<file path="src/rtl/dmem_lsu.sv">
// dmem_lsu: load/store initiator between the CPU memory stage and a
// byte-enabled, synchronous-read DMEM.
//
// One request is taken at a time over req_valid/req_ready. Misaligned or
// illegal requests are answered with resp_fault and never touch memory.
// Stores drive one ISSUE cycle with lane enables and replicated data.
// Loads issue the word address, capture mem_rdata one cycle later, and
// align and extend it into a held response.
//
// Ports:
//   clk, rst_n           clock, asynchronous active-low reset
//   req_valid/req_ready  request handshake (ready only in IDLE)
//   req_store, req_op    store flag and funct3 (B/H/W/BU/HU)
//   req_addr, req_wdata  byte address, right-justified store data
//   resp_valid/ready     response handshake
//   resp_rdata           extended load data (0 for stores and faults)
//   resp_fault           misaligned access or illegal op
//   mem_we, mem_addr     DMEM write enable and word address
//   mem_wdata_sel        DMEM byte-lane enables
//   mem_wdata, mem_rdata DMEM write data / read data (one-cycle latency)
module dmem_lsu #(
  parameter int ADDR_W = 17
) (
  input  logic        clk,
  input  logic        rst_n,
  input  logic        req_valid,
  output logic        req_ready,
  input  logic        req_store,
  input  logic [2:0]  req_op,
  input  logic [31:0] req_addr,
  input  logic [31:0] req_wdata,
  output logic        resp_valid,
  input  logic        resp_ready,
  output logic [31:0] resp_rdata,
  output logic        resp_fault,
  output logic        mem_we,
  output logic [31:0] mem_addr,
  output logic [3:0]  mem_wdata_sel,
  output logic [31:0] mem_wdata,
  input  logic [31:0] mem_rdata
);

  typedef enum logic [1:0] {
    ST_IDLE  = 2'd0,
    ST_ISSUE = 2'd1,
    ST_WAIT  = 2'd2,
    ST_RESP  = 2'd3
  } state_t;

  state_t      state_r;
  logic        store_r;
  logic [2:0]  op_r;
  logic [1:0]  off_r;
  logic        resp_valid_r;
  logic [31:0] resp_rdata_r;
  logic        resp_fault_r;
  logic        mem_we_r;
  logic [31:0] mem_addr_r;
  logic [3:0]  mem_sel_r;
  logic [31:0] mem_wdata_r;

  logic [3:0]  sel_s;
  logic [31:0] wdata_s;
  logic        fault_s;
  logic        unused_s;

  // Misalignment and illegal-op check for an incoming request.
  function automatic logic is_fault(input logic st, input logic [2:0] op,
                                    input logic [1:0] a);
    logic f;
    case (op)
      3'b000:         f = 1'b0;
      3'b001, 3'b101: f = a[0];
      3'b010:         f = (a != 2'b00);
      3'b100:         f = 1'b0;
      default:        f = 1'b1;
    endcase
    // BU/HU have no store counterpart
    return f | (st & op[2]);
  endfunction

  // Select the addressed byte/half of a read word and sign/zero extend it.
  function automatic logic [31:0] load_ext(input logic [2:0] op,
                                           input logic [1:0] a,
                                           input logic [31:0] d);
    logic [7:0]  b;
    logic [15:0] h;
    logic [31:0] r;
    b = 8'(d >> {a, 3'b000});
    h = 16'(d >> {a[1], 4'b0000});
    case (op)
      3'b000:  r = {{24{b[7]}}, b};
      3'b001:  r = {{16{h[15]}}, h};
      3'b010:  r = d;
      3'b100:  r = {24'h000000, b};
      3'b101:  r = {16'h0000, h};
      default: r = 32'h0000_0000;
    endcase
    return r;
  endfunction

  assign fault_s  = is_fault(req_store, req_op, req_addr[1:0]);
  assign unused_s = ^req_addr[31:ADDR_W+2];

  // Store lane enables and lane-replicated data for the incoming request.
  always_comb begin
    sel_s   = 4'b0000;
    wdata_s = 32'h0000_0000;
    case (req_op)
      3'b000: begin
        sel_s   = 4'b0001 << req_addr[1:0];
        wdata_s = {4{req_wdata[7:0]}};
      end
      3'b001: begin
        sel_s   = req_addr[1] ? 4'b1100 : 4'b0011;
        wdata_s = {2{req_wdata[15:0]}};
      end
      3'b010: begin
        sel_s   = 4'b1111;
        wdata_s = req_wdata;
      end
      default: begin
        sel_s   = 4'b0000;
        wdata_s = 32'h0000_0000;
      end
    endcase
  end

  // Control FSM with all registered outputs. The DMEM strobes are loaded
  // on the accept edge so they are visible for exactly the ISSUE cycle.
  // RESP spends its first cycle raising resp_valid, then waits for ready.
  always_ff @(posedge clk or negedge rst_n) begin
    if (!rst_n) begin
      state_r      <= ST_IDLE;
      store_r      <= 1'b0;
      op_r         <= 3'b000;
      off_r        <= 2'b00;
      resp_valid_r <= 1'b0;
      resp_rdata_r <= 32'h0000_0000;
      resp_fault_r <= 1'b0;
      mem_we_r     <= 1'b0;
      mem_addr_r   <= 32'h0000_0000;
      mem_sel_r    <= 4'b0000;
      mem_wdata_r  <= 32'h0000_0000;
    end else begin
      case (state_r)
        ST_IDLE: begin
          if (req_valid) begin
            store_r      <= req_store;
            op_r         <= req_op;
            off_r        <= req_addr[1:0];
            resp_rdata_r <= 32'h0000_0000;
            resp_fault_r <= fault_s;
            if (fault_s) begin
              state_r <= ST_RESP;
            end else begin
              state_r    <= ST_ISSUE;
              mem_addr_r <= {{(32-ADDR_W){1'b0}}, req_addr[ADDR_W+1:2]};
              if (req_store) begin
                mem_we_r    <= 1'b1;
                mem_sel_r   <= sel_s;
                mem_wdata_r <= wdata_s;
              end
            end
          end
        end
        ST_ISSUE: begin
          mem_we_r  <= 1'b0;
          mem_sel_r <= 4'b0000;
          state_r   <= store_r ? ST_RESP : ST_WAIT;
        end
        ST_WAIT: begin
          resp_rdata_r <= load_ext(op_r, off_r, mem_rdata);
          state_r      <= ST_RESP;
        end
        ST_RESP: begin
          if (!resp_valid_r) begin
            resp_valid_r <= 1'b1;
          end else if (resp_ready) begin
            resp_valid_r <= 1'b0;
            state_r      <= ST_IDLE;
          end
        end
        default: begin
          state_r      <= ST_IDLE;
          resp_valid_r <= 1'b0;
          mem_we_r     <= 1'b0;
          mem_sel_r    <= 4'b0000;
        end
      endcase
    end
  end

  assign req_ready     = (state_r == ST_IDLE);
  assign resp_valid    = resp_valid_r;
  assign resp_rdata    = resp_rdata_r;
  assign resp_fault    = resp_fault_r;
  assign mem_we        = mem_we_r;
  assign mem_addr      = mem_addr_r;
  assign mem_wdata_sel = mem_sel_r;
  assign mem_wdata     = mem_wdata_r;

endmodule

</file>
<file path="config.mk">
export PLATFORM = ihp-sg13g2
export DESIGN_NAME = dmem_lsu
export DESIGN_NICKNAME = d
export VERILOG_FILES = /design/src/rtl/dmem_lsu.sv
export SDC_FILE = /design/constraint.sdc
export NUM_CORES = 1
export LEC_CHECK = 0
export BUFFER_PORTS_ARGS = -buffer_cell sg13g2_buf_2
export CAP_MARGIN = 20
export CORE_AREA = 20 20 120 196
export CTS_CLUSTER_SIZE = 8
export DETAILED_ROUTE_END_ITERATION = 7
export DIE_AREA = 0 0 140 216
export GPL_TIMING_DRIVEN = 0
export HOLD_SLACK_MARGIN = 0.08
export PLACE_DENSITY = 0.91
export SLEW_MARGIN = 40
export SYNTH_ARGS = -nofsm -noshare
export SYNTH_HDL_FRONTEND = slang
export SYNTH_SLANG_ARGS = --single-unit
</file>
<file path="constraint.sdc">
create_clock -name clk -period 3.25 [get_ports clk]
set_input_delay 0.4875 -clock clk [delete_from_list [all_inputs] [get_ports clk]]
set_output_delay 0.4875 -clock clk [all_outputs]
set_load 0.1 [all_outputs]
</file>
==> metrics.md, run 1 <==
| Metric | Value |
|---|---|
| CP Capture Type | `flip-flop` |
| Tapcell count | `0` |
| Via/cell ratio | `6.29` |
| Pwr dens | `489 mW/mm²` |
| GRT Overall Usage | `11.1%` |
| Postcts setup bufs | `0` |
| CTS tree | `done` |
| Tcrit/Tclk final | `52.9%` |
| Worst-Margin Slew | `0.439 ns` |
| Die width | `140 µm` |
| Vias in the first global route | `4789` |
| Flop-to-flop setup slack | `1.53 ns` |
| Synth Area per Inst | `18.4 µm²` |
| Hold Path Depth | `2` |
| Worst r2r path cells | `11` |
| RSZ-0062 raised after global routing | `false` |
| Final Slew Violations | `0` |
| Switching Fraction | `39.8%` |
| Max Fanout on Critical Path | `8` |
| Post-layout minimum cycle time | `1.72 ns` |
| Skew final | `0.00638 ns` |
| WHS Endpoint | `resp_rdata[18]` |
| Congestion Overflow GR | `0` |
| DIE AREA | `0.0302 mm²` |
| Finish-stage setup viols | `0` |
| TritonRoute pass-1 iters | `5` |
| Worst r2r dst | `mem_addr[16]` |
| Number of port buffers | `176` |
| Worst skew pair latency | `0.29 ns` |
| Initial drt markers | `296` |
| Failing checks | `max-fanout violations` |
| Int Pwr | `0.00355 W` |
| Net load switching power | `0.00235 W` |
| Antenna violations before repair | `0` |
| Worst EP required | `3.42 ns` |
| Layout cell share with drive strength beyond 1 | `30.3%` |
| Post-CTS sizing | `0` |
| Num rows | `45` |
| VDD IR max | `4710 µV` |
| Fmax | `0.581 GHz` |
| Largest net degree at the start of global routing | `17` |
| Pleak | `403 nW` |
| TritonCTS Buffers | `17` |
| Startpoint types | `flip-flop` |
| H-Tree Level Count | `4` |
| CTS root buffer | `buf_8` |
| First-pass GRT wire length | `36500 µm` |
| Final setup TNS | `0 ns` |
| Mapped Area | `0.00926 mm²` |
| Clock power share | `18.2%` |
| Post-synthesis sequential area ratio | `50.8%` |
| Worst EP arrival | `1.89 ns` |
| CTS hold repair buffers | `0` |
| Synth cell types | `33` |
| Placer Congestion | `0.612` |
| R2r startpoint | `state_r[0]` |
| Ports | `208` |
| Antenna Cells | `0` |
| Syn. warnings | `1` |
| Core ar. | `0.0170 mm²` |
| Number of synthesized register bits | `96` |
| Min Hold Slack | `0.287 ns` |
| Starting Density | `54.5%` |
| WS Path Type | `reg2reg` |
| Synth-to-layout area growth | `30.3%` |
| Worst hold path startpoint | `resp_rdata[18]` |
| Die H | `216 µm` |
| DR vias | `4780` |
| CTS sink cnt | `96` |
| Comb pwr share | `43.0%` |
| Wire length per cell | `32.6 µm` |
| Sequential share of power | `38.7%` |
| Max-fanout violation count | `1` |
| Post-Synthesis Cells | `504` |
| Post-route ant nets | `0` |
| Min-Delay Path Class | `reg2reg` |
| Final hold violation count | `0` |
| Status | `finished, violations left` |
| Slew HR | `82.5%` |
| DRC viols | `0` |
| Clock Tree Buf Depth | `2` |
| Nets | `866` |
| Clk slew on worst S/H paths | `0.03 ns` |
| Most used DFF post-synth | `dfrbpq_1` |
| Max-Cap Viols | `0` |
| DPL Wire Length | `20700 µm` |
| Post-Route WL | `24700 µm` |
flip-flops by register name, indices dropped and copies added, names as in the netlist, 2 cells and up:
| register | count |
|---|---|
| resp_rdata | 32 |
| mem_wdata_sel | 4 |
| mem_wdata | 32 |
| off_r | 2 |
| op_r | 3 |
| state_r | 2 |
| mem_addr | 17 |
worst max-delay path, stage by stage (launching register included):
cell and delay [ns]:
dfrbpq_1 0.18, buf_8 0.08, buf_1 0.15, nor2_2 0.12
nand2_1 0.07, buf_4 0.08, buf_1 0.17, nor2_1 0.14
buf_8 0.12, buf_8 0.08, buf_1 0.19, mux2_1 0.21
layout make-up:
| class | count | area (µm²) |
|---|---|---|
| plain buffers | 57 | 635 |
| clock buffers | 17 | 749 |
| fillers | 763 | 4920 |
| inverters | 12 | 67.1 |
| multi-input cells | 338 | 3840 |
| flip-flops and latches | 96 | 4700 |
| tie cells | 15 | 109 |
| repair buffers | 225 | 1950 |
power by group through the flow:
stage	Clock, W	Combinational, W	Sequential [W]
detailed placement	0	0.00252	0.00229
CTS	0.00108	0.00253	0.00228
finish	0.00107	0.00254	0.00228
floorplan	0	0.000794	0.00338
global route	0.00113	0.00265	0.00231
global placement	0	0.00240	0.00228
per-layer routing:
layer	global-route usage, %	up-vias	wire length, µm
Metal5	0	-	21
Metal2	29.7	2223	12600
Metal3	15.5	228	10200
Metal1	-	2325	-
Metal4	0.633	4	1920
synthesized netlist by cell type, drive strengths merged (2+ instances only):
| library cell | instances | area, µm² |
|---|---|---|
| a21o | 11 | 140 |
| a21oi | 26 | 236 |
| a221oi | 18 | 261 |
| and2 | 24 | 218 |
| and3 | 13 | 165 |
| buf | 57 | 635 |
| dfrbpq | 96 | 4700 |
| inv | 12 | 67.1 |
| mux2 | 72 | 1310 |
| nand2 | 61 | 443 |
| nand2b | 13 | 118 |
| nand3 | 21 | 191 |
| nand4 | 6 | 65.3 |
| nor2 | 9 | 76.2 |
| nor2b | 4 | 39.9 |
| nor3 | 7 | 78.0 |
| nor4 | 2 | 32.7 |
| o21ai | 46 | 417 |
| or2 | 2 | 18.1 |
worst max path at each step:
stage	start	endpoint
after detailed placement	req_op[2]	mem_wdata[31]
after CTS	state_r[0]	mem_addr[16]
after global routing	state_r[0]	mem_addr[16]
after global placement	rst_n	resp_rdata[23]
final	state_r[0]	mem_addr[16]
after floorplan	state_r[0]	mem_wdata[10]
through the flow:
step           instances  power [W]  util [%]  worst slack [ns]  area, µm²
4_1_cts              760    0.00589      71.0              1.52      12100
2_1_floorplan        518    0.00417         -              1.82       9360
5_1_grt              760    0.00609      71.0              1.39      12100
6_report             760    0.00589      71.0              1.53      12100
3_3_place_gp         694    0.00468      64.5              1.38      11000
3_5_place_dp         743    0.00481      66.6              1.42      11300
cells by family after synthesis:
group,count (synthesis),synth area share [%]
compound gates,102,11.5
buf+inv,69,7.59
flops,96,50.8
mux,72,14.1
other cells,1,0.0784
simple gates,164,15.9
placed cells by master, fill, tap and decap left out, types with 15 or more instances in the layout:
cell and instances:
buf_2 190, dfrbpq_1 96, buf_1 78, mux2_1 71, nand2_1 61, o21ai_1 46
a21oi_1 26, and2_1 24, nand3_1 21, a221oi_1 18, buf_16 17, tielo 15
No activity file was read; power rests on OpenSTA's default activity.
==> run 2, diff against run 1 <==
- CORE_AREA: 20 20 120 196 -> 20 20 123 203
- DIE_AREA: 0 0 140 216 -> 0 0 143 223
- PLACE_DENSITY: 0.91 -> 0.86
- clock period: 3.25 -> 1.7 ns (I/O delays scaled with it)
==> run 2 against run 1 <==
Against the previous run:
- the run still ends with max-fanout violations unresolved
- largest cell class unchanged
- combinational power increased by 92%
- critical path depth unchanged
- register-to-register slack worse by 1.4 ns
- utilization is 4.8 points lower
- largest power group unchanged
- hold slack worse by 0.14 ns
==> metrics.md, run 2 (synthesis results as in run 1) <==
| Metric | Value |
|---|---|
| Max Fanout on Critical Path | `8 (unchanged)` |
| CTS hold repair buffers | `0 (unchanged)` |
| DIE AREA | `0.0319 mm² (+5.5%)` |
| Max stage delay cell, worst path | `dfrbpq_1` |
| VDD IR max | `10700 µV (+130%)` |
| Clock Tree Buf Depth | `2 (unchanged)` |
| Commonest non-fill, non-tap cell in the layout | `buf_2` |
| DR vias | `4809 (+0.61%)` |
| R2r startpoint | `state_r[0]` |
| Vias in the first global route | `4842 (+1.1%)` |
| First-pass GRT wire length | `36100 µm (-1.1%)` |
| Startpoint types | `flip-flop` |
| Layout cell share with drive strength beyond 1 | `31.0% (+0.75 points)` |
| Finish-stage setup viols | `0 (unchanged)` |
| Pleak | `484 nW (+20%)` |
| CTS root buffer | `buf_8` |
| Num rows | `47 (+4.4%)` |
| CP Capture Type | `flip-flop` |
| Worst skew pair latency | `0.30 ns (about the same)` |
| Tapcell count | `0 (unchanged)` |
| Worst EP arrival | `1.77 ns (-0.12 ns)` |
| CP peak stage delay | `0.19 ns (-0.02 ns)` |
| CTS tree | `done` |
| Final hold violation count | `0 (unchanged)` |
| Overall power | `0.0113 W (+91%)` |
| Cell family with most CP delay | `buffers and inverters` |
| TritonRoute pass-1 iters | `5 (unchanged)` |
| Max-fanout violation count | `1 (unchanged)` |
| Failing checks | `max-fanout violations` |
| Skew final | `0.00755 ns (+0.00116 ns)` |
| Most frequent cells in the layout | `196 x buf_2, 96 x dfrbpq_1, 73 x buf_1` |
| Clk slew on worst S/H paths | `0.03 ns (about the same)` |
| Initial drt markers | `338 (+14%)` |
| WS Path Type | `reg2reg` |
| Fin worst setup slack | `0.102 ns (-1.43 ns)` |
| DRC viols | `0 (unchanged)` |
| Status | `finished, violations left` |
| Slew HR | `81.4% (-1.1 points)` |
| Worst EP required | `1.88 ns (-1.54 ns)` |
| Largest net degree at the start of global routing | `17 (unchanged)` |
| Area of the multi-input gates | `0.00384 mm² (unchanged)` |
| CTS sink cnt | `96 (unchanged)` |
| Fmax | `0.626 GHz (+7.7%)` |
| Setup WS pre-CTS | `-0.0166 ns (-1.44 ns)` |
| Min-Delay Path Class | `in2reg` |
| Nets | `867 (+0.12%)` |
| Wire length per cell | `32.4 µm (-0.36%)` |
| Register area | `0.00470 mm² (unchanged)` |
| Congestion Overflow GR | `0 (unchanged)` |
| Core ar. | `0.0182 mm² (+7.5%)` |
| Max-Cap Viols | `0 (unchanged)` |
| Pwr dens | `934 mW/mm² (+91%)` |
| DPL Wire Length | `20700 µm (-0.24%)` |
| Tcrit/Tclk final | `94.0% (+41 points)` |
| Synth-to-layout area growth | `30.5%` |
| Worst hold path startpoint | `req_addr[2]` |
| Antenna violations before repair | `0 (unchanged)` |
| Die width | `143 µm (+2.1%)` |
| Placed cell areas | `0.0113 mm² (about the same)` |
| Critical-path cell list | `buf_8, buf_1, nor2_2, nand2_1, buf_4, buf_2, nor2_1, buf_8, buf_8, buf_2, mux2_1` |
| TritonCTS Buffers | `17 (unchanged)` |
| Crit path from | `state_r[0]` |
| Starting Density | `50.7% (-3.8 points)` |
| Worst-Margin Slew | `0.467 ns (+0.0280 ns)` |
| Fill cell count | `855 (+12%)` |
| Ports | `208 (unchanged)` |
| H-Tree Level Count | `4 (unchanged)` |
| GRT Overall Usage | `10.6% (-0.48 points)` |
| Post-Route WL | `24700 µm (-0.23%)` |
| Final Slew Violations | `0 (unchanged)` |
| Die H | `223 µm (+3.2%)` |
| Antenna Cells | `0 (unchanged)` |
| Most used cell, CP | `buf_8` |
| Fin area | `0.0121 mm² (+0.15%)` |
| Placer Congestion | `0.580 (-5.2%)` |
| Via/cell ratio | `6.32 (+0.47%)` |
| Number of port buffers | `176 (unchanged)` |
| Post-layout minimum cycle time | `1.60 ns (-0.122 ns)` |
| Post-route ant nets | `0 (unchanged)` |
| Buf/Inv on CP | `7 (unchanged)` |
## run 2: cell types whose count changed in the layout (fill, tap and decap cells not counted), sizes merged
| cell | delta |
|---|---|
| buf | +1 |
## run 2: final timing paths
path | endpoint | slack (ns) | cells after the start
min in group asynchronous | resp_rdata[22] | 0.34 | 2
worst max register to register | mem_addr[12] | 0.10 | 11
worst min register to register | resp_rdata[23] | 0.28 | 2
worst min-delay path | mem_addr[0] | 0.15 | 2
max in group asynchronous | resp_rdata[4] | 0.65 | 5
worst max-delay path | mem_addr[12] | 0.10 | 11
## run 2: per-layer routing
metal / GRT usage [%] / part of all wire (%) / wire (µm) / vias to the layer above
Metal3: 15.8 / 43 / 10700 / 269
Metal1: - / - / - / 2321
Metal5: 0 / 0.30 / 74 / -
Metal2: 26.4 / 48 / 11900 / 2203
Metal4: 1.41 / 8.2 / 2020 / 16
## run 2: where the power goes
| group | internal [W] | switching [W] |
|---|---|---|
| logic | 0.00128 | 0.00360 |
| registers | 0.00411 | 0.000240 |
| clock network | 0.00141 | 0.000660 |
## run 2: worst register-to-register path: stages, from the launching register on
cell	delay, ns
dfrbpq_1	0.19
buf_8	0.08
buf_1	0.15
nor2_2	0.13
nand2_1	0.08
buf_4	0.08
buf_2	0.12
nor2_1	0.12
buf_8	0.12
buf_8	0.08
buf_2	0.14
mux2_1	0.19
## run 2: repair_timing
action | in CTS | in global routing
resized for setup | 1 | 5
pin swaps | 0 | 2
endpoints found under the setup margin | 8 | 34
setup buffers | 0 | 2
## run 2: area by class of cell
type	instances	area share (%)
clock buffer	17	6.20
buffer	57	5.26
inverter	12	0.556
timing repair buffer	226	16.3
tie	15	0.901
sequential	96	38.9
multi-input combinational	338	31.8
## run 2: through the flow
| stage | utilization [%] | TNS, ns | instances | hold slack [ns] |
|---|---|---|---|---|
| 6_report | 66.2 | 0 | 761 | 0.148 |
| 5_1_grt | 66.2 | -0.00153 | 761 | 0.125 |
| 4_1_cts | 66.0 | 0 | 759 | 0.127 |
| 3_5_place_dp | 61.9 | -0.0779 | 742 | 0.275 |
| 3_3_place_gp | 60.0 | 0 | 694 | 0.273 |
| 2_1_floorplan | - | 0 | 518 | 0.267 |
